The PDK used here is ASAP7 with modified .lib files: the timing, capacitance and power values were changed, while the .lef, .gds and wire RC files are unchanged. All results below are for the modified .lib, and differ from what the original PDK gives.

File: src/rtl/alu_seq_pkg.sv
// Shared opcode, state and width constants for the sequential ALU.
// Stands in for the legacy alu_seq_defs.vh header; import with alu_seq_pkg::*.
package alu_seq_pkg;

  localparam int unsigned COND_W = 3;
  localparam int unsigned ST_W   = 2;

  localparam logic [COND_W-1:0] OP_ADD = 3'd0;
  localparam logic [COND_W-1:0] OP_SUB = 3'd1;
  localparam logic [COND_W-1:0] OP_EQ  = 3'd2;
  localparam logic [COND_W-1:0] OP_ONE = 3'd3;
  localparam logic [COND_W-1:0] OP_AND = 3'd4;
  localparam logic [COND_W-1:0] OP_OR  = 3'd5;
  localparam logic [COND_W-1:0] OP_XOR = 3'd6;
  localparam logic [COND_W-1:0] OP_MUL = 3'd7;

  localparam logic [ST_W-1:0] ST_IDLE = 2'd0;
  localparam logic [ST_W-1:0] ST_BUSY = 2'd1;
  localparam logic [ST_W-1:0] ST_DONE = 2'd2;

  typedef logic [COND_W-1:0] cond_t;

endpackage

File: src/rtl/alu_seq_if.sv
// Operand/result handshake bundle for alu_seq.
// ZERO/NEG/OVF exist only when ALU_SEQ_FLAGS_EN is defined.
interface alu_seq_if #(
  parameter int unsigned WIDTH = 8
) ();
  import alu_seq_pkg::*;

  logic [WIDTH-1:0] A;
  logic [WIDTH-1:0] B;
  cond_t            COND;
  logic             IN_VALID;
  logic             IN_READY;
  logic [WIDTH-1:0] OUT;
  logic             CARRY;
  logic             OUT_VALID;
  logic             OUT_READY;
`ifdef ALU_SEQ_FLAGS_EN
  logic             ZERO;
  logic             NEG;
  logic             OVF;
`endif

  modport master (
    output A, B, COND, IN_VALID, OUT_READY,
    input  IN_READY, OUT, CARRY, OUT_VALID
`ifdef ALU_SEQ_FLAGS_EN
    , input ZERO, NEG, OVF
`endif
  );

  modport slave (
    input  A, B, COND, IN_VALID, OUT_READY,
    output IN_READY, OUT, CARRY, OUT_VALID
`ifdef ALU_SEQ_FLAGS_EN
    , output ZERO, NEG, OVF
`endif
  );

endinterface

File: src/rtl/alu_seq_mul.sv
// WIDTH-cycle shift-add multiplier, one multiplier bit per clock.
// done_c_o/product_c_o flag and carry the final step so the caller can load on that same edge.
module alu_seq_mul #(
  parameter int unsigned WIDTH = 8
) (
  input  logic               CLK,
  input  logic               RST,
  input  logic               start_i,
  input  logic [WIDTH-1:0]   a_i,
  input  logic [WIDTH-1:0]   b_i,
  output logic               done_c_o,
  output logic [2*WIDTH-1:0] product_c_o
);

  localparam int unsigned PW    = 2 * WIDTH;
  localparam int unsigned CNT_W = (WIDTH > 2) ? $clog2(WIDTH) : 1;

  logic [PW-1:0]    mcand_q, mcand_d;
  logic [WIDTH-1:0] mplier_q, mplier_d;
  logic [PW-1:0]    prod_q, prod_d;
  logic [CNT_W-1:0] cnt_q, cnt_d;
  logic             busy_q, busy_d;
  logic [PW-1:0]    step_c;
  logic             last_c;

  assign last_c      = busy_q && (cnt_q == CNT_W'(WIDTH - 1));
  assign step_c      = prod_q + (mplier_q[0] ? mcand_q : '0);
  assign done_c_o    = last_c;
  assign product_c_o = step_c;

  // A new start always wins, even on the cycle the previous product completes.
  always_comb begin
    mcand_d  = mcand_q;
    mplier_d = mplier_q;
    prod_d   = prod_q;
    cnt_d    = cnt_q;
    busy_d   = busy_q;
    if (start_i) begin
      mcand_d  = PW'(a_i);
      mplier_d = b_i;
      prod_d   = '0;
      cnt_d    = '0;
      busy_d   = 1'b1;
    end else if (busy_q) begin
      mcand_d  = mcand_q << 1;
      mplier_d = mplier_q >> 1;
      prod_d   = step_c;
      cnt_d    = last_c ? '0 : cnt_q + CNT_W'(1);
      busy_d   = !last_c;
    end
  end

  always_ff @(posedge CLK or posedge RST) begin
    if (RST) begin
      mcand_q  <= '0;
      mplier_q <= '0;
      prod_q   <= '0;
      cnt_q    <= '0;
      busy_q   <= 1'b0;
    end else begin
      mcand_q  <= mcand_d;
      mplier_q <= mplier_d;
      prod_q   <= prod_d;
      cnt_q    <= cnt_d;
      busy_q   <= busy_d;
    end
  end

endmodule

File: src/rtl/alu_seq.sv
// Registered WIDTH-bit ALU with valid/ready on both sides; MUL runs on alu_seq_mul.
// Define ALU_SEQ_FLAGS_EN to add registered ZERO/NEG/OVF result flags.
module alu_seq
  import alu_seq_pkg::*;
#(
  parameter int unsigned WIDTH = 8
) (
  input logic      CLK,
  input logic      RST,
  alu_seq_if.slave bus
);

  localparam int unsigned PW = 2 * WIDTH;

  logic [ST_W-1:0]  state_q, state_d;
  logic [WIDTH-1:0] out_q, out_d;
  logic             carry_q, carry_d;
  logic             valid_q, valid_d;

  logic             in_ready_c, accept_c, is_mul_c, mul_start_c, mul_done_c;
  logic [PW-1:0]    mul_prod_c;
  logic [WIDTH:0]   sum_c, diff_c;
  logic [WIDTH-1:0] op_out_c, ld_out_c;
  logic             op_carry_c, ld_carry_c, load_c;

`ifdef ALU_SEQ_FLAGS_EN
  logic zero_q, zero_d, neg_q, neg_d, ovf_q, ovf_d;
  logic op_ovf_c, ld_ovf_c;
`endif

  assign in_ready_c  = (state_q == ST_IDLE) || ((state_q == ST_DONE) && bus.OUT_READY);
  assign accept_c    = bus.IN_VALID && in_ready_c;
  assign is_mul_c    = (bus.COND == OP_MUL);
  assign mul_start_c = accept_c && is_mul_c;

  alu_seq_mul #(.WIDTH(WIDTH)) u_mul (
    .CLK         (CLK),
    .RST         (RST),
    .start_i     (mul_start_c),
    .a_i         (bus.A),
    .b_i         (bus.B),
    .done_c_o    (mul_done_c),
    .product_c_o (mul_prod_c)
  );

  // Single-cycle datapath; borrow is the top bit of the widened difference.
  always_comb begin
    sum_c      = (WIDTH+1)'(bus.A) + (WIDTH+1)'(bus.B);
    diff_c     = (WIDTH+1)'(bus.A) - (WIDTH+1)'(bus.B);
    op_out_c   = '0;
    op_carry_c = 1'b0;
    case (bus.COND)
      OP_ADD:  {op_carry_c, op_out_c} = sum_c;
      OP_SUB:  {op_carry_c, op_out_c} = diff_c;
      OP_EQ:   op_out_c = WIDTH'(bus.A == bus.B);
      OP_ONE:  op_out_c = WIDTH'((bus.A == WIDTH'(1)) || (bus.B == WIDTH'(1)));
      OP_AND:  op_out_c = bus.A & bus.B;
      OP_OR:   op_out_c = bus.A | bus.B;
      OP_XOR:  op_out_c = bus.A ^ bus.B;
      default: op_out_c = '0;
    endcase
  end

`ifdef ALU_SEQ_FLAGS_EN
  always_comb begin
    op_ovf_c = 1'b0;
    if (bus.COND == OP_ADD)
      op_ovf_c = (bus.A[WIDTH-1] == bus.B[WIDTH-1]) && (sum_c[WIDTH-1] != bus.A[WIDTH-1]);
    else if (bus.COND == OP_SUB)
      op_ovf_c = (bus.A[WIDTH-1] != bus.B[WIDTH-1]) && (diff_c[WIDTH-1] != bus.A[WIDTH-1]);
  end
`endif

  // Next state and result load; a consume edge in DONE may accept the next op directly.
  always_comb begin
    state_d    = state_q;
    load_c     = 1'b0;
    ld_out_c   = op_out_c;
    ld_carry_c = op_carry_c;
`ifdef ALU_SEQ_FLAGS_EN
    ld_ovf_c   = op_ovf_c;
`endif
    case (state_q)
      ST_IDLE: begin
        if (accept_c) begin
          state_d = is_mul_c ? ST_BUSY : ST_DONE;
          load_c  = !is_mul_c;
        end
      end
      ST_BUSY: begin
        if (mul_done_c) begin
          state_d    = ST_DONE;
          load_c     = 1'b1;
          ld_out_c   = mul_prod_c[WIDTH-1:0];
          ld_carry_c = |mul_prod_c[PW-1:WIDTH];
`ifdef ALU_SEQ_FLAGS_EN
          ld_ovf_c   = 1'b0;
`endif
        end
      end
      ST_DONE: begin
        if (accept_c) begin
          state_d = is_mul_c ? ST_BUSY : ST_DONE;
          load_c  = !is_mul_c;
        end else if (bus.OUT_READY) begin
          state_d = ST_IDLE;
        end
      end
      default: state_d = ST_IDLE;
    endcase

    valid_d = (state_d == ST_DONE);
    out_d   = out_q;
    carry_d = carry_q;
`ifdef ALU_SEQ_FLAGS_EN
    zero_d  = zero_q;
    neg_d   = neg_q;
    ovf_d   = ovf_q;
`endif
    if (load_c) begin
      out_d   = ld_out_c;
      carry_d = ld_carry_c;
`ifdef ALU_SEQ_FLAGS_EN
      zero_d  = (ld_out_c == '0);
      neg_d   = ld_out_c[WIDTH-1];
      ovf_d   = ld_ovf_c;
`endif
    end
  end

  always_ff @(posedge CLK or posedge RST) begin
    if (RST) begin
      state_q <= ST_IDLE;
      out_q   <= '0;
      carry_q <= 1'b0;
      valid_q <= 1'b0;
`ifdef ALU_SEQ_FLAGS_EN
      zero_q  <= 1'b0;
      neg_q   <= 1'b0;
      ovf_q   <= 1'b0;
`endif
    end else begin
      state_q <= state_d;
      out_q   <= out_d;
      carry_q <= carry_d;
      valid_q <= valid_d;
`ifdef ALU_SEQ_FLAGS_EN
      zero_q  <= zero_d;
      neg_q   <= neg_d;
      ovf_q   <= ovf_d;
`endif
    end
  end

  assign bus.IN_READY  = in_ready_c;
  assign bus.OUT       = out_q;
  assign bus.CARRY     = carry_q;
  assign bus.OUT_VALID = valid_q;
`ifdef ALU_SEQ_FLAGS_EN
  assign bus.ZERO      = zero_q;
  assign bus.NEG       = neg_q;
  assign bus.OVF       = ovf_q;
`endif

endmodule

File: src/flat_wrapper.sv
// flat-port wrapper written by rule: the top's interface ports become plain ports
module alu_seq_flat import alu_seq_pkg::*;
#(
  parameter int unsigned WIDTH = 8
)
  (CLK, RST, bus_A, bus_B, bus_COND, bus_IN_VALID, bus_OUT_READY, bus_IN_READY, bus_OUT, bus_CARRY, bus_OUT_VALID);
  alu_seq_if #(.WIDTH(WIDTH)) bus_i ();
  input logic CLK;
  input logic RST;
  input wire logic [$bits(bus_i.A)-1:0] bus_A;
  input wire logic [$bits(bus_i.B)-1:0] bus_B;
  input wire logic [$bits(bus_i.COND)-1:0] bus_COND;
  input wire logic [$bits(bus_i.IN_VALID)-1:0] bus_IN_VALID;
  input wire logic [$bits(bus_i.OUT_READY)-1:0] bus_OUT_READY;
  output wire logic [$bits(bus_i.IN_READY)-1:0] bus_IN_READY;
  output wire logic [$bits(bus_i.OUT)-1:0] bus_OUT;
  output wire logic [$bits(bus_i.CARRY)-1:0] bus_CARRY;
  output wire logic [$bits(bus_i.OUT_VALID)-1:0] bus_OUT_VALID;
  assign bus_i.A = bus_A;
  assign bus_i.B = bus_B;
  assign bus_i.COND = bus_COND;
  assign bus_i.IN_VALID = bus_IN_VALID;
  assign bus_i.OUT_READY = bus_OUT_READY;
  assign bus_IN_READY = bus_i.IN_READY;
  assign bus_OUT = bus_i.OUT;
  assign bus_CARRY = bus_i.CARRY;
  assign bus_OUT_VALID = bus_i.OUT_VALID;
  alu_seq #(.WIDTH(WIDTH)) u_core (.CLK(CLK), .RST(RST), .bus(bus_i));
endmodule
File: config.mk
export PLATFORM = asap7
export DESIGN_NAME = alu_seq_flat
export DESIGN_NICKNAME = d
export VERILOG_FILES = /design/src/rtl/alu_seq_pkg.sv /design/src/rtl/alu_seq_if.sv /design/src/rtl/alu_seq_mul.sv /design/src/rtl/alu_seq.sv /design/src/flat_wrapper.sv
export SDC_FILE = /design/constraint.sdc
export NUM_CORES = 1
export LEC_CHECK = 0
export ABC_AREA = 1
export BC_NLDM_LIB_FILES = /design/modified/asap7sc7p5t_AO_RVT_FF_nldm_211120.lib /design/modified/asap7sc7p5t_INVBUF_RVT_FF_nldm_220122.lib /design/modified/asap7sc7p5t_OA_RVT_FF_nldm_211120.lib /design/modified/asap7sc7p5t_SIMPLE_RVT_FF_nldm_211120.lib /design/modified/asap7sc7p5t_SEQ_RVT_FF_nldm_220123.lib
export BUFFER_PORTS_ARGS = -buffer_cell BUFx2_ASAP7_75t_R
export CORE_ASPECT_RATIO = 0.7
export CORE_UTILIZATION = 30
export CORNER = BC
export CTS_BUF_LIST = BUFx2_ASAP7_75t_R BUFx4_ASAP7_75t_R BUFx8_ASAP7_75t_R
export CTS_CLUSTER_SIZE = 10
export DETAILED_ROUTE_END_ITERATION = 16
export PLACE_DENSITY_LB_ADDON = 0.3
export SKIP_LAST_GASP = 1
export SLEW_MARGIN = 15
export SYNTH_ARGS = -nofsm -noshare
export SYNTH_HDL_FRONTEND = slang
export SYNTH_SLANG_ARGS = --single-unit
File: constraint.sdc
# times in ps, capacitances in fF
create_clock -name CLK -period 800 [get_ports CLK]
set_clock_uncertainty 10 [all_clocks]
set_input_delay 160 -clock CLK [delete_from_list [all_inputs] [get_ports CLK]]
set_output_delay 160 -clock CLK [all_outputs]
set_load 1 [all_outputs]
File: asap7_excerpts/config.mk
# Excerpt of asap7/config.mk
# A value set with ?= is a default, which the design's own settings replace.
export DONT_USE_CELLS          = *x1p*_ASAP7* *xp*_ASAP7*
export DONT_USE_CELLS          += SDF* ICG*
export IO_PLACER_H             ?= M4
export IO_PLACER_V             ?= M5
export PLACE_DENSITY ?= 0.60
export MIN_ROUTING_LAYER       ?= M2
export MIN_CLK_ROUTING_LAYER   ?= M4
export MAX_ROUTING_LAYER       ?= M7
File: asap7_excerpts/tech.lef
# Excerpt of asap7/lef/asap7_tech_1x_201209.lef
LAYER M1
  TYPE ROUTING ;
  DIRECTION VERTICAL ;
  PITCH 0.036 ;
  WIDTH 0.018 ;
END M1
LAYER M2
  TYPE ROUTING ;
  DIRECTION HORIZONTAL ;
  WIDTH 0.018 ;
  PITCH 0.045 0.036 ;
END M2
LAYER M3
  TYPE ROUTING ;
  DIRECTION VERTICAL ;
  PITCH 0.036 ;
  WIDTH 0.018 ;
END M3
LAYER M4
  TYPE ROUTING ;
  DIRECTION HORIZONTAL ;
  PITCH 0.048 ;
  WIDTH 0.024 ;
END M4
LAYER M5
  TYPE ROUTING ;
  DIRECTION VERTICAL ;
  PITCH 0.048 ;
  WIDTH 0.024 ;
END M5
LAYER M6
  TYPE ROUTING ;
  DIRECTION HORIZONTAL ;
  PITCH 0.064 ;
  WIDTH 0.032 ;
END M6
LAYER M7
  TYPE ROUTING ;
  DIRECTION VERTICAL ;
  PITCH 0.064 ;
  WIDTH 0.032 ;
  TYPE ROUTING ;
  DIRECTION VERTICAL ;
END M7
# Excerpt of asap7/lef/asap7sc7p5t_28_R_1x_220121a.lef
SITE asap7sc7p5t
  CLASS CORE ;
  SIZE 0.054 BY 0.270 ;
END asap7sc7p5t
File: asap7_excerpts/setRC.tcl
# Excerpt of asap7/setRC.tcl
# kohm/um and fF/um, for estimates until the routed wires are extracted.
set_layer_rc -layer M2 -resistance 4.62311E-02 -capacitance 1.84542E-01
set_layer_rc -layer M3 -resistance 3.63251E-02 -capacitance 1.53955E-01
set_layer_rc -layer M4 -resistance 2.03083E-02 -capacitance 1.89434E-01
set_layer_rc -layer M5 -resistance 1.93005E-02 -capacitance 1.71593E-01
set_layer_rc -layer M6 -resistance 1.18619E-02 -capacitance 1.76146E-01
set_layer_rc -layer M7 -resistance 1.25311E-02 -capacitance 1.47030E-01
set_wire_rc -signal -resistance 3.23151E-02 -capacitance 1.73323E-01
set_wire_rc -clock -resistance 5.13971E-02 -capacitance 1.44549E-01
File: asap7_excerpts/modified/cells.lib
/* modified .lib (not the original values) */
/* Excerpt of the modified library that the flow read. It holds, for a selection of cell families,
   the type with the most instances after synthesis (run 1). Some cells of the worst setup path
   after synthesis (run 1) are included. Some of that path's arcs have their delay table, with only
   the index points near the path's slews and loads. Where several tables fit an arc's edges, the
   slowest sets its delay; tables that set no delay on this path are left out. The other tables are
   samples, cut to their first index points. Units and nominal conditions, the same in each file,
   are given once. Other cells, attributes and tables are omitted. */
/* /design/modified/asap7sc7p5t_AO_RVT_FF_nldm_211120.lib (modified) */
library (asap7sc7p5t_AO_RVT_FF_nldm_211120) {
  delay_model : table_lookup;
  capacitive_load_unit (1,ff);
  leakage_power_unit : "1pW";
  time_unit : "1ps";
  voltage_unit : "1V";
  nom_voltage : 0.77;
  lu_table_template (delay_template_7x7_x1) {
    variable_1 : input_net_transition;
    variable_2 : total_output_net_capacitance;
  }
  cell (AO21x1_ASAP7_75t_R) {
    area : 0.08748;
    leakage_power () {
      value : 191.095;
    }
    pin (Y) {
      direction : output;
      function : "(A1 * A2) + (B)";
      timing () {
        related_pin : "A1";
        timing_sense : positive_unate;
        timing_type : combinational;
        cell_rise (delay_template_7x7_x1) {
          index_1 ("5, 10");
          index_2 ("0.72, 1.44, 2.88");
          values ( \
            "12.5516, 14.8671, 19.0145", \
            "13.4453, 15.7646, 19.9065" \
          );
        }
      }
    }
    pin (A1) {
      direction : input;
      capacitance : 0.465006;
      rise_capacitance : 0.465006;
      fall_capacitance : 0.458698;
    }
    pin (A2) {
      direction : input;
      capacitance : 0.47563;
      rise_capacitance : 0.47563;
      fall_capacitance : 0.475501;
    }
    pin (B) {
      direction : input;
      capacitance : 0.475847;
      rise_capacitance : 0.470113;
      fall_capacitance : 0.475847;
    }
  }
}
/* /design/modified/asap7sc7p5t_INVBUF_RVT_FF_nldm_220122.lib (modified) */
library (asap7sc7p5t_INVBUF_RVT_FF_nldm_211120) {
  lu_table_template (delay_template_7x7_x1) {
    variable_1 : input_net_transition;
    variable_2 : total_output_net_capacitance;
  }
  cell (BUFx2_ASAP7_75t_R) {
    area : 0.0729;
    leakage_power () {
      value : 207.879;
    }
    pin (Y) {
      direction : output;
      function : "A";
      timing () {
        related_pin : "A";
        timing_sense : positive_unate;
        timing_type : combinational;
        cell_rise (delay_template_7x7_x1) {
          index_1 ("5, 10, 20");
          index_2 ("1.44, 2.88, 5.76");
          values ( \
            "16.1696, 19.0837, 24.2511", \
            "18.1125, 21.0192, 26.1897", \
            "21.5557, 24.4443, 29.6017" \
          );
        }
      }
    }
    pin (A) {
      direction : input;
      capacitance : 0.513567;
      rise_capacitance : 0.513567;
      fall_capacitance : 0.513268;
    }
  }
  cell (INVx1_ASAP7_75t_R) {
    area : 0.04374;
    leakage_power () {
      value : 76.9742;
    }
    pin (Y) {
      direction : output;
      function : "!A";
      timing () {
        related_pin : "A";
        timing_sense : negative_unate;
        timing_type : combinational;
        cell_fall (delay_template_7x7_x1) {
          index_1 ("10, 20");
          index_2 ("1.44, 2.88, 5.76");
          values ( \
            "11.5876, 16.5998, 26.2429", \
            "14.8339, 20.964, 31.0238" \
          );
        }
      }
    }
    pin (A) {
      direction : input;
      capacitance : 0.492276;
      rise_capacitance : 0.492248;
      fall_capacitance : 0.492276;
    }
  }
}
/* /design/modified/asap7sc7p5t_OA_RVT_FF_nldm_211120.lib (modified) */
library (asap7sc7p5t_OA_RVT_FF_nldm_211120) {
  lu_table_template (delay_template_7x7_x1) {
    variable_1 : input_net_transition;
    variable_2 : total_output_net_capacitance;
  }
  cell (OAI21x1_ASAP7_75t_R) {
    area : 0.11664;
    leakage_power () {
      value : 170.329;
    }
    pin (Y) {
      direction : output;
      function : "(!A1 * !A2) + (!B)";
      timing () {
        related_pin : "A2";
        timing_sense : negative_unate;
        timing_type : combinational;
        cell_rise (delay_template_7x7_x1) {
          index_1 ("5, 10, 20, 40");
          index_2 ("0.72, 1.44");
          values ( \
            "6.78402, 8.45536", \
            "7.82928, 9.52433", \
            "9.45385, 11.39", \
            "11.8099, 14.1743" \
          );
        }
      }
    }
    pin (A1) {
      direction : input;
      capacitance : 1.26399;
      rise_capacitance : 1.26399;
      fall_capacitance : 1.24942;
    }
    pin (A2) {
      direction : input;
      capacitance : 1.1005;
      rise_capacitance : 1.09916;
      fall_capacitance : 1.1005;
    }
    pin (B) {
      direction : input;
      capacitance : 1.40647;
      rise_capacitance : 1.40584;
      fall_capacitance : 1.40647;
    }
  }
}
/* /design/modified/asap7sc7p5t_SIMPLE_RVT_FF_nldm_211120.lib (modified) */
library (asap7sc7p5t_SIMPLE_RVT_FF_nldm_250407) {
  lu_table_template (delay_template_7x7) {
    variable_1 : input_net_transition;
    variable_2 : total_output_net_capacitance;
  }
  power_lut_template (power_template_7x7) {
    variable_1 : input_transition_time;
    variable_2 : total_output_net_capacitance;
  }
  cell (AND3x1_ASAP7_75t_R) {
    area : 0.08748;
    cell_leakage_power : 114.778;
    leakage_power () {
      value : 114.778;
    }
    pin (Y) {
      direction : output;
      function : "(A * B * C)";
      timing () {
        related_pin : "A";
        timing_sense : positive_unate;
        timing_type : combinational;
        cell_rise (delay_template_7x7) {
          index_1 ("5, 10, 20");
          index_2 ("0.72, 1.44");
          values ( \
            "14.1103, 16.4036", \
            "15.2352, 17.5157", \
            "17.465, 19.7575" \
          );
        }
      }
    }
    pin (A) {
      direction : input;
      capacitance : 0.574923;
      rise_capacitance : 0.574131;
      fall_capacitance : 0.574923;
    }
    pin (B) {
      direction : input;
      capacitance : 0.538953;
      rise_capacitance : 0.538953;
      fall_capacitance : 0.529123;
    }
    pin (C) {
      direction : input;
      capacitance : 0.567967;
      rise_capacitance : 0.567967;
      fall_capacitance : 0.557461;
    }
  }
  cell (FAx1_ASAP7_75t_R) {
    area : 0.20412;
    cell_leakage_power : 250.14;
    leakage_power () {
      value : 250.14;
    }
    pin (CON) {
      direction : output;
      function : "(!A * !B) + (!A * !CI) + (!B * !CI)";
      timing () {
        related_pin : "CI";
        timing_sense : negative_unate;
        timing_type : combinational;
        when : "(A * !B)";
        cell_fall (delay_template_7x7) {
          index_1 ("20, 40");
          index_2 ("0.72, 1.44, 2.88");
          values ( \
            "14.271, 17.2105, 22.7847", \
            "17.9088, 21.7837, 28.3356" \
          );
        }
      }
    }
    pin (SN) {
      direction : output;
      function : "(A * B * !CI) + (A * !B * CI) + (!A * B * CI) + (!A * !B * !CI)";
    }
    pin (A) {
      direction : input;
      capacitance : 1.40986;
      rise_capacitance : 1.40986;
      fall_capacitance : 1.40857;
    }
    pin (B) {
      direction : input;
      capacitance : 1.54697;
      rise_capacitance : 1.54471;
      fall_capacitance : 1.54697;
    }
    pin (CI) {
      direction : input;
      capacitance : 1.13939;
      rise_capacitance : 1.13784;
      fall_capacitance : 1.13939;
    }
  }
  cell (NAND2x1_ASAP7_75t_R) {
    area : 0.08748;
    cell_leakage_power : 147.506;
    leakage_power () {
      value : 147.506;
    }
    pin (Y) {
      direction : output;
      function : "(!A) + (!B)";
      timing () {
        related_pin : "A";
        timing_sense : negative_unate;
        timing_type : combinational;
        cell_rise (delay_template_7x7) {
          index_1 ("5, 10");
          index_2 ("0.72, 1.44");
          values ( \
            "7.59984, 9.56206", \
            "9.2061, 11.18" \
          );
        }
      }
      internal_power () {
        related_pin : "B";
        rise_power (power_template_7x7) {
          index_1 ("5, 10");
          index_2 ("0.72, 1.44");
          values ( \
            "0.240863, 0.263341", \
            "0.219681, 0.239183" \
          );
        }
      }
    }
    pin (A) {
      direction : input;
      capacitance : 0.927923;
      rise_capacitance : 0.927923;
      fall_capacitance : 0.898967;
    }
    pin (B) {
      direction : input;
      capacitance : 0.929273;
      rise_capacitance : 0.927888;
      fall_capacitance : 0.929273;
    }
  }
  cell (NOR2x1_ASAP7_75t_R) {
    area : 0.08748;
    cell_leakage_power : 58.2586;
    leakage_power () {
      value : 58.2586;
    }
    pin (Y) {
      direction : output;
      function : "(!A * !B)";
      timing () {
        related_pin : "A";
        timing_sense : negative_unate;
        timing_type : combinational;
        cell_fall (delay_template_7x7) {
          index_1 ("20, 40, 80");
          index_2 ("0.72, 1.44");
          values ( \
            "9.36859, 11.3559", \
            "12.0596, 14.6749", \
            "15.7139, 19.0737" \
          );
        }
      }
      internal_power () {
        related_pin : "B";
        rise_power (power_template_7x7) {
          index_1 ("5, 10, 20");
          index_2 ("0.72, 1.44");
          values ( \
            "0.623571, 0.637982", \
            "0.607549, 0.6195", \
            "0.604718, 0.610782" \
          );
        }
      }
    }
    pin (A) {
      direction : input;
      capacitance : 0.795291;
      rise_capacitance : 0.768508;
      fall_capacitance : 0.795291;
    }
    pin (B) {
      direction : input;
      capacitance : 0.806059;
      rise_capacitance : 0.806059;
      fall_capacitance : 0.804628;
    }
  }
  cell (OR2x2_ASAP7_75t_R) {
    area : 0.08748;
    pin (Y) {
      direction : output;
      function : "(A) + (B)";
      timing () {
        related_pin : "B";
        timing_sense : positive_unate;
        timing_type : combinational;
        cell_rise (delay_template_7x7) {
          index_1 ("10, 20");
          index_2 ("1.44, 2.88, 5.76");
          values ( \
            "16.5473, 19.1275, 23.6875", \
            "19.6012, 22.1784, 26.7409" \
          );
        }
      }
    }
    pin (A) {
      direction : input;
      capacitance : 0.447813;
      rise_capacitance : 0.437979;
      fall_capacitance : 0.447813;
    }
    pin (B) {
      direction : input;
      capacitance : 0.446193;
      rise_capacitance : 0.446193;
      fall_capacitance : 0.445747;
    }
  }
  cell (OR4x1_ASAP7_75t_R) {
    area : 0.10206;
    cell_leakage_power : 77.8507;
    leakage_power () {
      value : 77.8507;
    }
    pin (Y) {
      direction : output;
      function : "(A) + (B) + (C) + (D)";
    }
    pin (A) {
      direction : input;
      capacitance : 0.512405;
      rise_capacitance : 0.512405;
      fall_capacitance : 0.511196;
    }
    pin (B) {
      direction : input;
      capacitance : 0.478643;
      rise_capacitance : 0.469672;
      fall_capacitance : 0.478643;
    }
    pin (C) {
      direction : input;
      capacitance : 0.477621;
      rise_capacitance : 0.467739;
      fall_capacitance : 0.477621;
    }
    pin (D) {
      direction : input;
      capacitance : 0.491746;
      rise_capacitance : 0.481003;
      fall_capacitance : 0.491746;
    }
  }
  cell (TIEHIx1_ASAP7_75t_R) {
    area : 0.04374;
    cell_leakage_power : 1.1243;
    leakage_power () {
      value : 1.1243;
    }
    pin (H) {
      direction : output;
      function : "1";
    }
  }
  cell (XOR2x2_ASAP7_75t_R) {
    area : 0.16038;
    cell_leakage_power : 403.763;
    leakage_power () {
      value : 403.763;
    }
    pin (Y) {
      direction : output;
      function : "(A * !B) + (!A * B)";
      timing () {
        related_pin : "A";
        timing_sense : non_unate;
        timing_type : combinational;
        cell_rise (delay_template_7x7) {
          index_1 ("5, 10");
          index_2 ("1.44, 2.88");
          values ( \
            "25.3486, 28.1855", \
            "26.9587, 29.8002" \
          );
        }
      }
    }
    pin (A) {
      direction : input;
      capacitance : 0.955993;
      rise_capacitance : 0.88197;
      fall_capacitance : 0.955993;
    }
    pin (B) {
      direction : input;
      capacitance : 1.03847;
      rise_capacitance : 1.03847;
      fall_capacitance : 1.03219;
    }
  }
}
/* /design/modified/asap7sc7p5t_SEQ_RVT_FF_nldm_220123.lib (modified) */
library (asap7sc7p5t_SEQ_RVT_FF_nldm_220123) {
  lu_table_template (delay_template_7x7) {
    variable_1 : input_net_transition;
    variable_2 : total_output_net_capacitance;
  }
  power_lut_template (passive_power_template_7x1) {
    variable_1 : input_transition_time;
  }
  cell (DFFASRHQNx1_ASAP7_75t_R) {
    area : 0.37908;
    leakage_power () {
      value : 280.286;
    }
    pin (QN) {
      direction : output;
      function : "IQN";
      timing () {
        related_pin : "CLK";
        timing_sense : non_unate;
        timing_type : rising_edge;
        cell_rise (delay_template_7x7) {
          index_1 ("5, 10");
          index_2 ("0.72, 1.44, 2.88");
          values ( \
            "58.7408, 64.3565, 73.6256", \
            "61.1498, 66.7816, 76.0551" \
          );
        }
      }
    }
    pin (CLK) {
      direction : input;
      capacitance : 0.432711;
      rise_capacitance : 0.432711;
      fall_capacitance : 0.432544;
      internal_power () {
        when : "(!D * !RESETN * !SETN * !QN)";
        rise_power (passive_power_template_7x1) {
          index_1 ("5, 10, 20");
          values ( \
            "0.277635, 0.273618, 0.269727" \
          );
        }
      }
    }
    pin (D) {
      direction : input;
      capacitance : 0.536149;
      rise_capacitance : 0.536149;
      fall_capacitance : 0.533639;
    }
    pin (RESETN) {
      direction : input;
      capacitance : 0.690502;
      rise_capacitance : 0.690502;
      fall_capacitance : 0.688261;
    }
    pin (SETN) {
      direction : input;
      capacitance : 1.00144;
      rise_capacitance : 0.999415;
      fall_capacitance : 1.00144;
    }
    ff (IQN,IQNN) {
      clear : "!SETN";
      clocked_on : "CLK";
      next_state : "!D";
      preset : "!RESETN";
    }
  }
}
# results with the modified .lib
-- Cells and area after synthesis (run 1), for the excerpt's cell types
- cells by type (library cell ; number ; total area (µm²)):
    NOR2x1 ; 112 ; 9.798
    INVx1 ; 112 ; 4.899
    NAND2x1 ; 59 ; 5.161
    DFFASRHQNx1 ; 55 ; 20.849
    OAI21x1 ; 38 ; 4.432
    AND3x1 ; 31 ; 2.712
    AO21x1 ; 27 ; 2.362
    BUFx2 ; 18 ; 1.312
    XOR2x2 ; 15 ; 2.406
    FAx1 ; 5 ; 1.021
    OR4x1 ; 4 ; 0.408
    OR2x2 ; 3 ; 0.262
    TIEHIx1 ; 1 ; 0.044
    types not in the excerpt (26) ; 152 ; 19.523
    total ; 632 ; 75.189

-- Slew, load and delay along the worst setup path after synthesis (run 1)
No wires, ideal clock.
- path type: input-to-reg
- input arrival: 160.0 ps
- arcs (library cell ; timing arc ; edges ; input slew (ps) ; fanout ; load capacitance (fF) ; cell delay (ps)):
    NAND2x1 ; A -> Y ; fall -> rise ; 0.0 ; 2 ; 1.42 ; 7.9
    INVx1 ; A -> Y ; rise -> fall ; 12.6 ; 2 ; 1.54 ; 12.8
    FAx1 ; CI -> CON ; fall -> rise ; 15.6 ; 1 ; 1.14 ; 17.6
    FAx1 ; CI -> CON ; rise -> fall ; 28.0 ; 2 ; 1.69 ; 20.1
    FAx1 ; CI -> CON ; fall -> rise ; 27.3 ; 2 ; 1.81 ; 24.2
    NOR2x1 ; A -> Y ; rise -> fall ; 36.3 ; 1 ; 1.10 ; 12.9
    OAI21x1 ; A2 -> Y ; fall -> rise ; 14.0 ; 2 ; 1.37 ; 10.1
    OR2x2 ; B -> Y ; rise -> rise ; 13.2 ; 2 ; 1.15 ; 17.0
    AND3x1 ; A -> Y ; rise -> rise ; 8.0 ; 1 ; 0.51 ; 14.1
    OR3x1 ; A -> Y ; rise -> rise ; 7.2 ; 1 ; 0.81 ; 11.9
    NOR2x1 ; B -> Y ; rise -> fall ; 8.2 ; 1 ; 1.10 ; 6.6
    OAI21x1 ; A2 -> Y ; fall -> rise ; 9.1 ; 1 ; 0.54 ; 7.2
- data arrival time: 322.4 ps
- data required time: 766.3 ps
- path slack: 443.9 ps

# results with the modified .lib
==> summary.md, run 1 <==
| Metric | Value |
|---|---|
| Status | finished, final reports clean |
| Fillers | 1207 |
| Largest delay contributor family on the critical path | buffers and inverters |
| ANT cells | 0 |
| CP max FO | 3 |
| Final wirelength | 1650 um |
| IO buf count | 33 |
| Final ANT Viol Nets | 0 |
| Tcrit/Tclk final | between 40% and 50% |
| Dpl cell area | 80.9 um2 |
| Reg clk slew, reported paths | approximately 26 ps |
| CTS max path bufs | 2 |
| CTS Buf Count | 5 |
| Min-delay worst type | reg2reg |
| DP HPWL | 1360 um |
| Cells after synthesis | about 630 |
| RSZ-0062 raised after global routing | no |
| Mapped Area | 75.2 um2 |
| # hold bufs at CTS | 0 |
| Hold Vio Cnt, Final | 0 |
| Power density cells | around 5500 nW/um2 |
| FMAX | 2.62 GHz |
| DRT iter0 DRCs | 152 |
| Post-synth top area share | roughly 28% |
| Post-Layout Inst Area | 82.0 um2 |
| Critical-path cell list | BUFx2 > NOR2x1 > NOR2x1 > BUFx2 |
| Max stage delay on crit path | 20 ps |
| Seq cells post-synth | 55 |
| Mean Syn Cell Area | 0.119 um2 |
| Synth-to-layout area growth | 9.06% |
| Final setup fails | 0 |
| CTS resizes | 0 |
| Crit path DAT | around 210 ps |
| Psw | ~0.21 mW |
| WP data required | 630 ps |
| Row count | 48 |
| First-pass iteration count of the detailed router | 4 |
| LEAKAGE | 77.9 nW |
| Vias in the first global route | 4604 |
| Slowest CP cell | BUFx2 |
| Share of cells above drive strength 1 | 17.3% |
| Max Transition Viols Final | 0 |
| Worst Setup Start Kind | primary input |
| Relative slew slack | 27.3% |
| Clk pwr share | 12.1% |
| Setup TNS | 0 ps |
| Crit path buf inv count | 2 |
| CTS tree | done |
| Number of max-cap violations | 0 |
| Post-synth cell types | 39 |
| Post-Place Cells | 795 |
| Via Count | roughly 5500 |
| Post-synth top area cell | DFFASRHQNx1 |
| Total track usage | 6.41% |
| Post-place setup slack | 376 ps |
| First-pass GRT wire length | 2540 um |
| Worst setup EP type | output pin |
| Maximum VDD drop | between 1000 and 1500 uV |
| Core footprint | 244 um2 |
| Total congestion overflow | 0 |
| Starting density of the core | 30.8% |
| Yosys warnings | 1 |
| WL/cell | 2.06 um |
| # clock sinks | 55 |
| Final Non-Filler Cells | ~800 |
| Largest net degree at the start of global routing | 56 |
| Sequential share of the synthesized area | 27.7% |
| Switching Share | 46.2% |
| Setup slack after layout | roughly 420 ps |
| Top cells by area, synth | DFFASRHQNx1 (28%), NOR2x1 (13%), NAND2x1 (6.9%) |
| Clock period minus worst slack | 382 ps |
| Final Util | 33.6% |
| Crit path kind | in2out |
| Worst-Margin Slew | 232 ps |
| Chip width | 20.9 um |
| DIE AREA | approximately 320 um2 |
| Worst-Skew Late Latency | about 58 ps |
| Clk root buf | BUFx4 |
| Internal power | 0.242 mW |
| I/O pin count | 34 |
| Die height | 15.2 um |
| Comb pwr share | 56.4% |
| Drt drc | 0 |
| Net count, final | 734 |
| Mean number of vias per cell | 6.80 |
| Sequential power share | 31.4% |
| Final GP Congestion | around 0.58 |
| Setup bufs post-CTS | 0 |
| H-tree depth | 2 |
worst register-to-register path, delay by kind of cell (launching register included):
kind	cells	stage delay (ps)
compound gates	1	9
flops	1	71
buf+inv	1	55
xor+xnor	1	39
simple gates	10	130
flip-flops by register name, indices dropped and copies added (netlist names):
signal	cells
u_core.state_q	2
u_core.bus.CARRY	1
u_core.bus.OUT	8
u_core.u_mul.prod_q	16
u_core.u_mul.mplier_q	8
u_core.u_mul.mcand_q	16
u_core.u_mul.busy_q	1
u_core.u_mul.cnt_q	3
kinds of logic (layout without fill, tap and decap cells):
group / Yosys count / in the layout / share of synthesized area, %
AO/OA/AOI/OAI: 150 / 150 / 23.5
other: 1 / 55 / 0.0582
flip-flops: 55 / 55 / 27.7
XOR/XNOR: 20 / 20 / 4.29
buffers and inverters: 140 / 161 / 9.70
AND/OR/NAND/NOR: 258 / 258 / 32.8
adder cells (fa/ha/maj): 8 / 8 / 1.88
Yosys cell counts:
library cell,n
OR2x2,3
XOR2x1,1
OR3x1,1
FAx1,5
AO22x1,16
AND4x1,2
AO221x1,12
NOR3x1,15
MAJx2,3
INVx1,112
AND3x1,31
NOR2x1,112
OA21x2,11
INVx2,7
OR4x1,4
AO22x2,1
NOR2x2,5
AOI21x1,18
NOR3x2,2
BUFx6f,1
XNOR2x2,4
DFFASRHQNx1,55
BUFx12f,2
AO32x1,9
OA211x2,4
AOI211x1,2
OAI21x1,38
AO21x1,27
OR5x1,2
NAND2x2,3
TIEHIx1,1
AOI22x1,2
NAND2x1,59
AOI221x1,1
XOR2x2,15
AND2x2,19
OAI22x1,7
BUFx2,18
OA22x2,2
worst paths after layout:
path,from,endpoint,slack (ps),depth (start not counted)
setup reg to reg,u_core.u_mul.mplier_q[0],u_core.bus.CARRY,468,13
setup / recovery,bus_OUT_READY,bus_IN_READY,418,4
hold / removal,u_core.u_mul.mcand_q[15],u_core.u_mul.mcand_q[15],47,1
min in group asynchronous,RST,u_core.u_mul.mcand_q[13],125,2
hold reg to reg,u_core.u_mul.mcand_q[15],u_core.u_mul.mcand_q[15],47,1
max in group asynchronous,RST,u_core.bus.OUT[2],606,2
power groups by stage:
stage	registers (mW)	logic (mW)	clock network [mW]
floorplan	0.141	0.234	0
global placement	0.144	0.254	0
detailed placement	0.145	0.254	0
CTS	0.142	0.255	0.0565
global route	0.144	0.269	0.0593
finish	0.142	0.254	0.0547
stage by stage:
stage	hold slack, ps	total power, mW
floorplan	44.3	0.375
global placement	48.2	0.398
detailed placement	47.7	0.398
CTS	47.7	0.453
global route	49.7	0.472
finish	47.2	0.450
per-layer routing:
layer  vias up  track usage, %  wire [um]
M4          24            2.06        186
M7           -               0          0
M2        2993            19.2        831
M5           0           0.925         25
M1        2131               -          -
M6           0               0          0
M3         312            9.42        608
final cells by class:
cell class | count | area [um2] | area share, %
clock buffers | 6 | 0.685 | 0.836
clock inverters | 2 | 0.437 | 0.533
inverters | 119 | 5.32 | 6.49
multi-input cells | 436 | 47.0 | 57.3
flip-flops and latches | 55 | 20.8 | 25.4
well taps | 96 | 2.80 | 3.41
tie cells | 55 | 2.41 | 2.93
repair buffers | 34 | 2.49 | 3.04
cells in the final DEF, fill, tap and decap left out, drive strengths merged, types with 2 or more instances in the layout:
cell type  count
OAI22          7
AO32           9
AOI21         18
AO21          27
AOI22          2
TIEHI         55
FA             5
BUF           40
OR5            2
NOR2         117
AND4           2
OR2            3
DFFASRHQN     55
OA211          4
XNOR2          4
OA22           2
OR4            4
OA21          11
AND3          31
NAND2         62
AOI211         2
AO221         12
INV          120
NOR3          17
OAI21         38
AND2          19
XOR2          16
AO22          17
MAJ            3
(Power assumes the default switching activity.)
==> run 2: changes to the inputs <==
--- a/config.mk
+++ b/config.mk
@@ -5,7 +5,7 @@
 export SDC_FILE = /design/constraint.sdc
 export NUM_CORES = 1
 export LEC_CHECK = 0
-export ABC_AREA = 1
+export ABC_AREA = 0
 export BC_NLDM_LIB_FILES = /design/modified/asap7sc7p5t_AO_RVT_FF_nldm_211120.lib /design/modified/asap7sc7p5t_INVBUF_RVT_FF_nldm_220122.lib /design/modified/asap7sc7p5t_OA_RVT_FF_nldm_211120.lib /design/modified/asap7sc7p5t_SIMPLE_RVT_FF_nldm_211120.lib /design/modified/asap7sc7p5t_SEQ_RVT_FF_nldm_220123.lib
 export BUFFER_PORTS_ARGS = -buffer_cell BUFx2_ASAP7_75t_R
 export CORE_ASPECT_RATIO = 0.7
==> constraint.sdc (replaced) <==
# times in ps, capacitances in fF
create_clock -name CLK -period 360 [get_ports CLK]
set_clock_uncertainty 10 [all_clocks]
set_input_delay 72 -clock CLK [delete_from_list [all_inputs] [get_ports CLK]]
set_output_delay 72 -clock CLK [all_outputs]
set_load 1 [all_outputs]
# results with the modified .lib
==> run 2 against run 1 <==
  * Global-route usage is 0.27 points higher
  * First-iteration DRC count decreased by 20%
  * Synthesized cell count increased by 3.2%
==> summary.md, run 2 <==
| Metric | Value |
|---|---|
| Status | finished, final reports clean |
| First-pass iteration count of the detailed router | 3 |
| Crit path buf inv count | 1 |
| Setup slack after layout | 15.5 ps |
| Relative slew slack | 58.3% |
| Chip width | 21.7 um |
| Final Non-Filler Cells | 822 |
| # clock sinks | 55 |
| Worst-Margin Slew | 133 ps |
| Yosys warnings | 1 |
| Row count | 50 |
| Post-synth top area cell | DFFASRHQNx1 |
| Ys async rst share | 100% |
| Net count, final | 749 |
| Post-synth cell types | 41 |
| Critical R2R Launch | u_core.u_mul.mplier_q[0] |
| Post-Layout Inst Area | between 80 and 90 um2 |
| Comb pwr share | between 70% and 80% |
| # hold bufs at CTS | 0 |
| Fillers | 1265 |
| Switching Share | about two fifths |
| Mapped Area | 81.4 um2 |
| Slowest CP cell | DFFASRHQNx1 |
| Via Count | between 6000 and 7000 |
| Min-delay worst type | in2async |
| Cells after synthesis | 652 |
| Total track usage | 6.69% |
| Worst Setup Start Kind | flip-flop |
| Final GP Congestion | 0.580 |
| Tcrit/Tclk final | roughly 96% |
| Number of max-cap violations | 0 |
| Starting density of the core | 30.7% |
| Psw | 0.913 mW |
| CTS resizes | 0 |
| First-pass GRT wire length | 2910 um |
| Final setup fails | 0 |
| Setup TNS | 0 ps |
| Maximum VDD drop | 4640 uV |
| Mean number of vias per cell | 7.61 |
| DRT iter0 DRCs | 121 |
| Dpl cell area | between 80 and 90 um2 |
| Sequential share of the synthesized area | 25.6% |
| ANT cells | 0 |
| Hold Vio Cnt, Final | 0 |
| Top-count cell post-synth | INVx1 |
| LEAKAGE | 98.2 nW |
| WP data required | 407 ps |
| Share of cells above drive strength 1 | 36.8% |
| Final ANT Viol Nets | 0 |
| Max Transition Viols Final | 0 |
| CP max FO | 19 |
| Mean Syn Cell Area | between 0.1 and 0.15 um2 |
| Seq cells post-synth | 55 |
| Sequential power share | roughly 20% |
| Ys flop type | DFFASRHQNx1 |
| Final Util | 33.4% |
| Final Power | around 2.2 mW |
| Post-synth top area share | 25.6% |
| H-tree depth | 2 |
| Min Hold Slack | 9.31 ps |
| CTS max path bufs | 2 |
| CTS Buf Count | 5 |
| Final wirelength | 1900 um |
| CTS tree | done |
| Critical-path cell list | BUFx6f > OR3x1 > OR4x1 > AO33x2 > AO221x2 > AO21x1 > AO221x1 > OR5x1 > OA21x2 |
| Clk root buf | BUFx4 |
| DP HPWL | ~1500 um |
| Crit path kind | reg2reg |
| Top post-synthesis cells by count | INVx1 (67), AO21x1 (63), DFFASRHQNx1 (55) |
| Largest net degree at the start of global routing | 47 |
| Synth-to-layout area growth | 8.76% |
| Post-Place Cells | 814 |
| Largest registers | u_core.u_mul.mcand_q x16, u_core.u_mul.prod_q x16 |
| Commonest cells after routing, fill and taps aside | INVx1 (65), AO21x1 (63), DFFASRHQNx1 (55), TIEHIx1 (55), XNOR2x2 (40) |
| I/O pin count | 34 |
| Core footprint | 265 um2 |
| Power density cells | between 20000 and 30000 nW/um2 |
| Reg clk slew, reported paths | 30 ps |
| Clock period minus worst slack | 344 ps |
| Worst-Skew Late Latency | 59 ps |
| Worst setup EP type | flip-flop |
| RSZ-0062 raised after global routing | no |
| Max stage delay on crit path | around 80 ps |
| Crit path from | u_core.u_mul.mplier_q[0] |
| DIE AREA | 342 um2 |
| FMAX | between 2 and 3 GHz |
| Top cells by area, synth | DFFASRHQNx1 (26%), XNOR2x2 (7.9%), AO21x1 (6.8%) |
| Setup bufs post-CTS | 0 |
| WL/cell | about 2.3 um |
| Commonest non-fill, non-tap cell in the layout | INVx1 |
| Drt drc | 0 |
| Die height | 15.8 um |
| Internal power | 1.31 mW |
| Largest delay contributor family on the critical path | compound AO/OA/AOI/OAI gates |
| Vias in the first global route | 5219 |
| Total congestion overflow | 0 |
| Clk pwr share | 5.4% |
| Crit path DAT | 392 ps |
| Post-place setup slack | 21.4 ps |
| IO buf count | 33 |
-- run 2: changes by cell type after synthesis, sizes merged, moves of 31 or more --
cell and delta:
OA211 +31, OR3 +37, AO21 +36, BUF +34, NOR2 -85, INV -51
XNOR2 +39
-- run 2: path summary, 6_finish.rpt --
| kind | end | slack, ps | cells past startpoint |
|---|---|---|---|
| max | u_core.bus.CARRY | 16 | 9 |
| min | u_core.u_mul.cnt_q[1] | 9 | 2 |
| max reg2reg | u_core.bus.CARRY | 16 | 9 |
| min reg2reg | u_core.u_mul.cnt_q[2] | 57 | 2 |
| max in group asynchronous | u_core.bus.CARRY | 244 | 3 |
| min in group CLK | u_core.state_q[1] | 14 | 3 |
-- run 2: power groups by stage --
stage	clock (mW)	sequential (mW)	combinational, mW
6_report	0.120	0.434	1.67
2_1_floorplan	0	0.389	1.53
3_3_place_gp	0	0.439	1.67
4_1_cts	0.124	0.433	1.67
3_5_place_dp	0	0.439	1.67
5_1_grt	0.129	0.442	1.75
-- run 2: final cells by class --
class                           instances  area [um2]  share of cell area (%)
Timing Repair Buffer                   63        5.21                    5.88
Tap cell                              100        2.92                    3.29
Clock buffer                            6       0.685                   0.774
Clock inverter                          2       0.408                   0.461
Inverter                               68        3.02                    3.41
Tie cell                               55        2.41                    2.72
Sequential cell                        55        20.8                    23.6
Multi-Input combinational cell        473        53.0                    59.9
-- run 2: cells by family after synthesis --
group	count (synthesis)	share of synthesized area, %
compound gates	181	25.5
buf+inv	123	9.17
other cells	1	0.0537
fa+ha+maj	28	4.96
simple gates	210	24.0
xor+xnor	54	10.7
flops	55	25.6
-- run 2: metal layers --
| layer | vias up | share of wire (%) | global-route usage [%] | routed length [um] |
|---|---|---|---|---|
| M1 | 2328 | - | - | - |
| M5 | 0 | 1.4 | 0.928 | 26 |
| M2 | 3577 | 51 | 19.4 | 963 |
| M4 | 40 | 8.7 | 1.90 | 165 |
| M6 | 0 | 0 | 0 | 0 |
| M7 | - | 0 | 0 | 0 |
| M3 | 313 | 39 | 10.5 | 749 |
==> run 3: changes to the inputs <==
--- a/config.mk
+++ b/config.mk
@@ -9,12 +9,14 @@
 export BC_NLDM_LIB_FILES = /design/modified/asap7sc7p5t_AO_RVT_FF_nldm_211120.lib /design/modified/asap7sc7p5t_INVBUF_RVT_FF_nldm_220122.lib /design/modified/asap7sc7p5t_OA_RVT_FF_nldm_211120.lib /design/modified/asap7sc7p5t_SIMPLE_RVT_FF_nldm_211120.lib /design/modified/asap7sc7p5t_SEQ_RVT_FF_nldm_220123.lib
 export BUFFER_PORTS_ARGS = -buffer_cell BUFx2_ASAP7_75t_R
 export CORE_ASPECT_RATIO = 0.7
+export CORE_MARGIN = 2.5
 export CORE_UTILIZATION = 30
 export CORNER = BC
 export CTS_BUF_LIST = BUFx2_ASAP7_75t_R BUFx4_ASAP7_75t_R BUFx8_ASAP7_75t_R
 export CTS_CLUSTER_SIZE = 10
 export DETAILED_ROUTE_END_ITERATION = 16
 export PLACE_DENSITY_LB_ADDON = 0.3
+export RECOVER_POWER = 100
 export SKIP_LAST_GASP = 1
 export SLEW_MARGIN = 15
 export SYNTH_ARGS = -nofsm -noshare
# results with the modified .lib
==> run 3 against run 2 <==
  * Cell area fell by 0.38%
  * Sequential share of layout area up 0.090 points
  * Die area rose by 35%
  * Register-to-register slack got worse by 3 ps
  * Wire length increased by 2.4%
  * Largest power group unchanged
  * Flip-flop and latch count stayed put
  * Global-route usage decreased by 1.7 points
==> summary.md, run 3 (synthesis gave the netlist of run 2 again) <==
| Metric | Value |
|---|---|
| Status | finished, final reports clean |
| Setup TNS | 0 ps |
| Fillers | 1279 |
| Mean number of vias per cell | 7.67 |
| Dpl cell area | 87.3 um2 |
| LEAKAGE | 97.6 nW |
| Final wirelength | 1950 um |
| # hold bufs at CTS | 0 |
| WL M3 | 777 um |
| DRT iter0 DRCs | 150 |
| DIE AREA | roughly 460 um2 |
| Worst r2r path cells | 6 |
| Multi-input logic area | 53.0 um2 |
| Max stage delay on crit path | 74 ps |
| Row count | 50 |
| Post-Layout Inst Area | roughly 88 um2 |
| Commonest cells after routing, fill and taps aside | INVx1 (66), AO21x1 (63), DFFASRHQNx1 (55), TIEHIx1 (55) |
| Clk root buf | BUFx4 |
| Clock period minus worst slack | 348 ps |
| Maximum VDD drop | ~4400 uV |
| Hold Vio Cnt, Final | 0 |
| Final Power | 2.21 mW |
| Vias in the first global route | 5189 |
| Slowest CP cell | DFFASRHQNx1 |
| IO buf count | 33 |
| CTS max path bufs | 2 |
| Chip width | 24.7 um |
| Number of max-cap violations | 0 |
| H-tree depth | 2 |
| CTS Buf Count | 5 |
| Final GP Congestion | 0.553 |
| Worst-Margin Slew | 216 ps |
| WL/cell | 2.38 um |
| Switching Share | 41.1% |
| CP max FO | 44 |
| Largest net degree at the start of global routing | 56 |
| WP data required | 392 ps |
| RSZ-0062 raised after global routing | no |
| Hold depth | 3 |
| Final setup fails | 0 |
| Setup slack after layout | ~12 ps |
| Final Util | 33.3% |
| Total congestion overflow | 0 |
| Sequential power share | 19.6% |
| Net count, final | 746 |
| Top sig layer | M5 |
| FF+latch area | about 21 um2 |
| DP HPWL | 1480 um |
| First-pass GRT wire length | 2960 um |
| Via Count | 6279 |
| Most Frequent Cell on Critical Path | BUFx2 |
| Final ANT Viol Nets | 0 |
| Internal power | 1.30 mW |
| Min Hold Slack | 11.4 ps |
| Die height | ~19 um |
| Post-Place Cells | between 800 and 900 |
| Reg clk slew, reported paths | 30 ps |
| Worst-Skew Late Latency | 61 ps |
| Final Non-Filler Cells | a little over 800 |
| Max Transition Viols Final | 0 |
| Routed wl M4 | 157 um |
| Crit path kind | reg2reg |
| First-pass iteration count of the detailed router | 4 |
| CTS tree | done |
| Share of cells above drive strength 1 | 36.4% |
| Worst Setup Start Kind | flip-flop |
| Comb pwr share | 74.9% |
| Min-delay worst type | in2reg |
| Psw | 0.909 mW |
| Power density cells | 25000 nW/um2 |
| ANT cells | 0 |
| I/O pin count | 34 |
| Total track usage | around 5.0% |
| Setup bufs post-CTS | 0 |
| Post-place setup slack | 22.6 ps |
| DRT M2 WL | 966 um |
| Largest registers | u_core.u_mul.mcand_q x16, u_core.u_mul.prod_q x16 |
| Commonest non-fill, non-tap cell in the layout | INVx1 |
| Drt drc | 0 |
| # clock sinks | 55 |
| Worst setup EP type | flip-flop |
| Crit path DAT | 380 ps |
| Tcrit/Tclk final | 96.6% |
| Critical-path cell list | BUFx2 > INVx2 > BUFx2 > NAND2x1 > OA211x2 > AO21x1 |
| Core footprint | 265 um2 |
| CTS resizes | 0 |
| FMAX | 2.88 GHz |
| Starting density of the core | 30.8% |
| Clk pwr share | 5.5% |
| Relative slew slack | 32.5% |
| Synth-to-layout area growth | 8.35% |
run 3: path summary, 6_finish.rpt:
| check | from | to | slack, ps |
|---|---|---|---|
| worst max register to register | u_core.u_mul.busy_q | u_core.u_mul.mcand_q[5] | 12 |
| max in group asynchronous | RST | u_core.bus.OUT[4] | 244 |
| worst max-delay path | u_core.u_mul.busy_q | u_core.u_mul.mcand_q[5] | 12 |
| worst min register to register | u_core.u_mul.cnt_q[2] | u_core.u_mul.cnt_q[2] | 57 |
| worst min-delay path | bus_OUT_READY | u_core.state_q[1] | 11 |
| min in group asynchronous | RST | u_core.u_mul.cnt_q[0] | 43 |
run 3: final cells by class:
class | instances | share of cell area [%]
multi-input cells | 473 | 60.1
repair buffers | 60 | 5.49
clock buffers | 5 | 0.579
flip-flops and latches | 55 | 23.6
clock inverters | 3 | 0.711
inverters | 68 | 3.41
well taps | 100 | 3.31
tie cells | 55 | 2.73
run 3: power groups by stage:
stage          logic [mW]  clock network [mW]  registers [mW]
6_report             1.65               0.122           0.433
5_1_grt              1.73               0.132           0.445
4_1_cts              1.65               0.125           0.434
3_5_place_dp         1.65                   0           0.439
3_3_place_gp         1.65                   0           0.439
2_1_floorplan        1.53                   0           0.389
run 3: worst max-delay path, delay by kind of cell, from the launching register on:
family / cells / cell delay, ps
simple gates: 1 / 29
buf+inv: 3 / 160
compound gates: 2 / 31
flops: 1 / 74
run 3: per-layer routing:
layer / global-route usage, % / vias to the layer above
M1: - / 2324
M2: 14.4 / 3590
M3: 7.75 / 326
M4: 1.31 / 39
M5: 1.08 / 0
M6: 0 / 0
M7: 0 / -
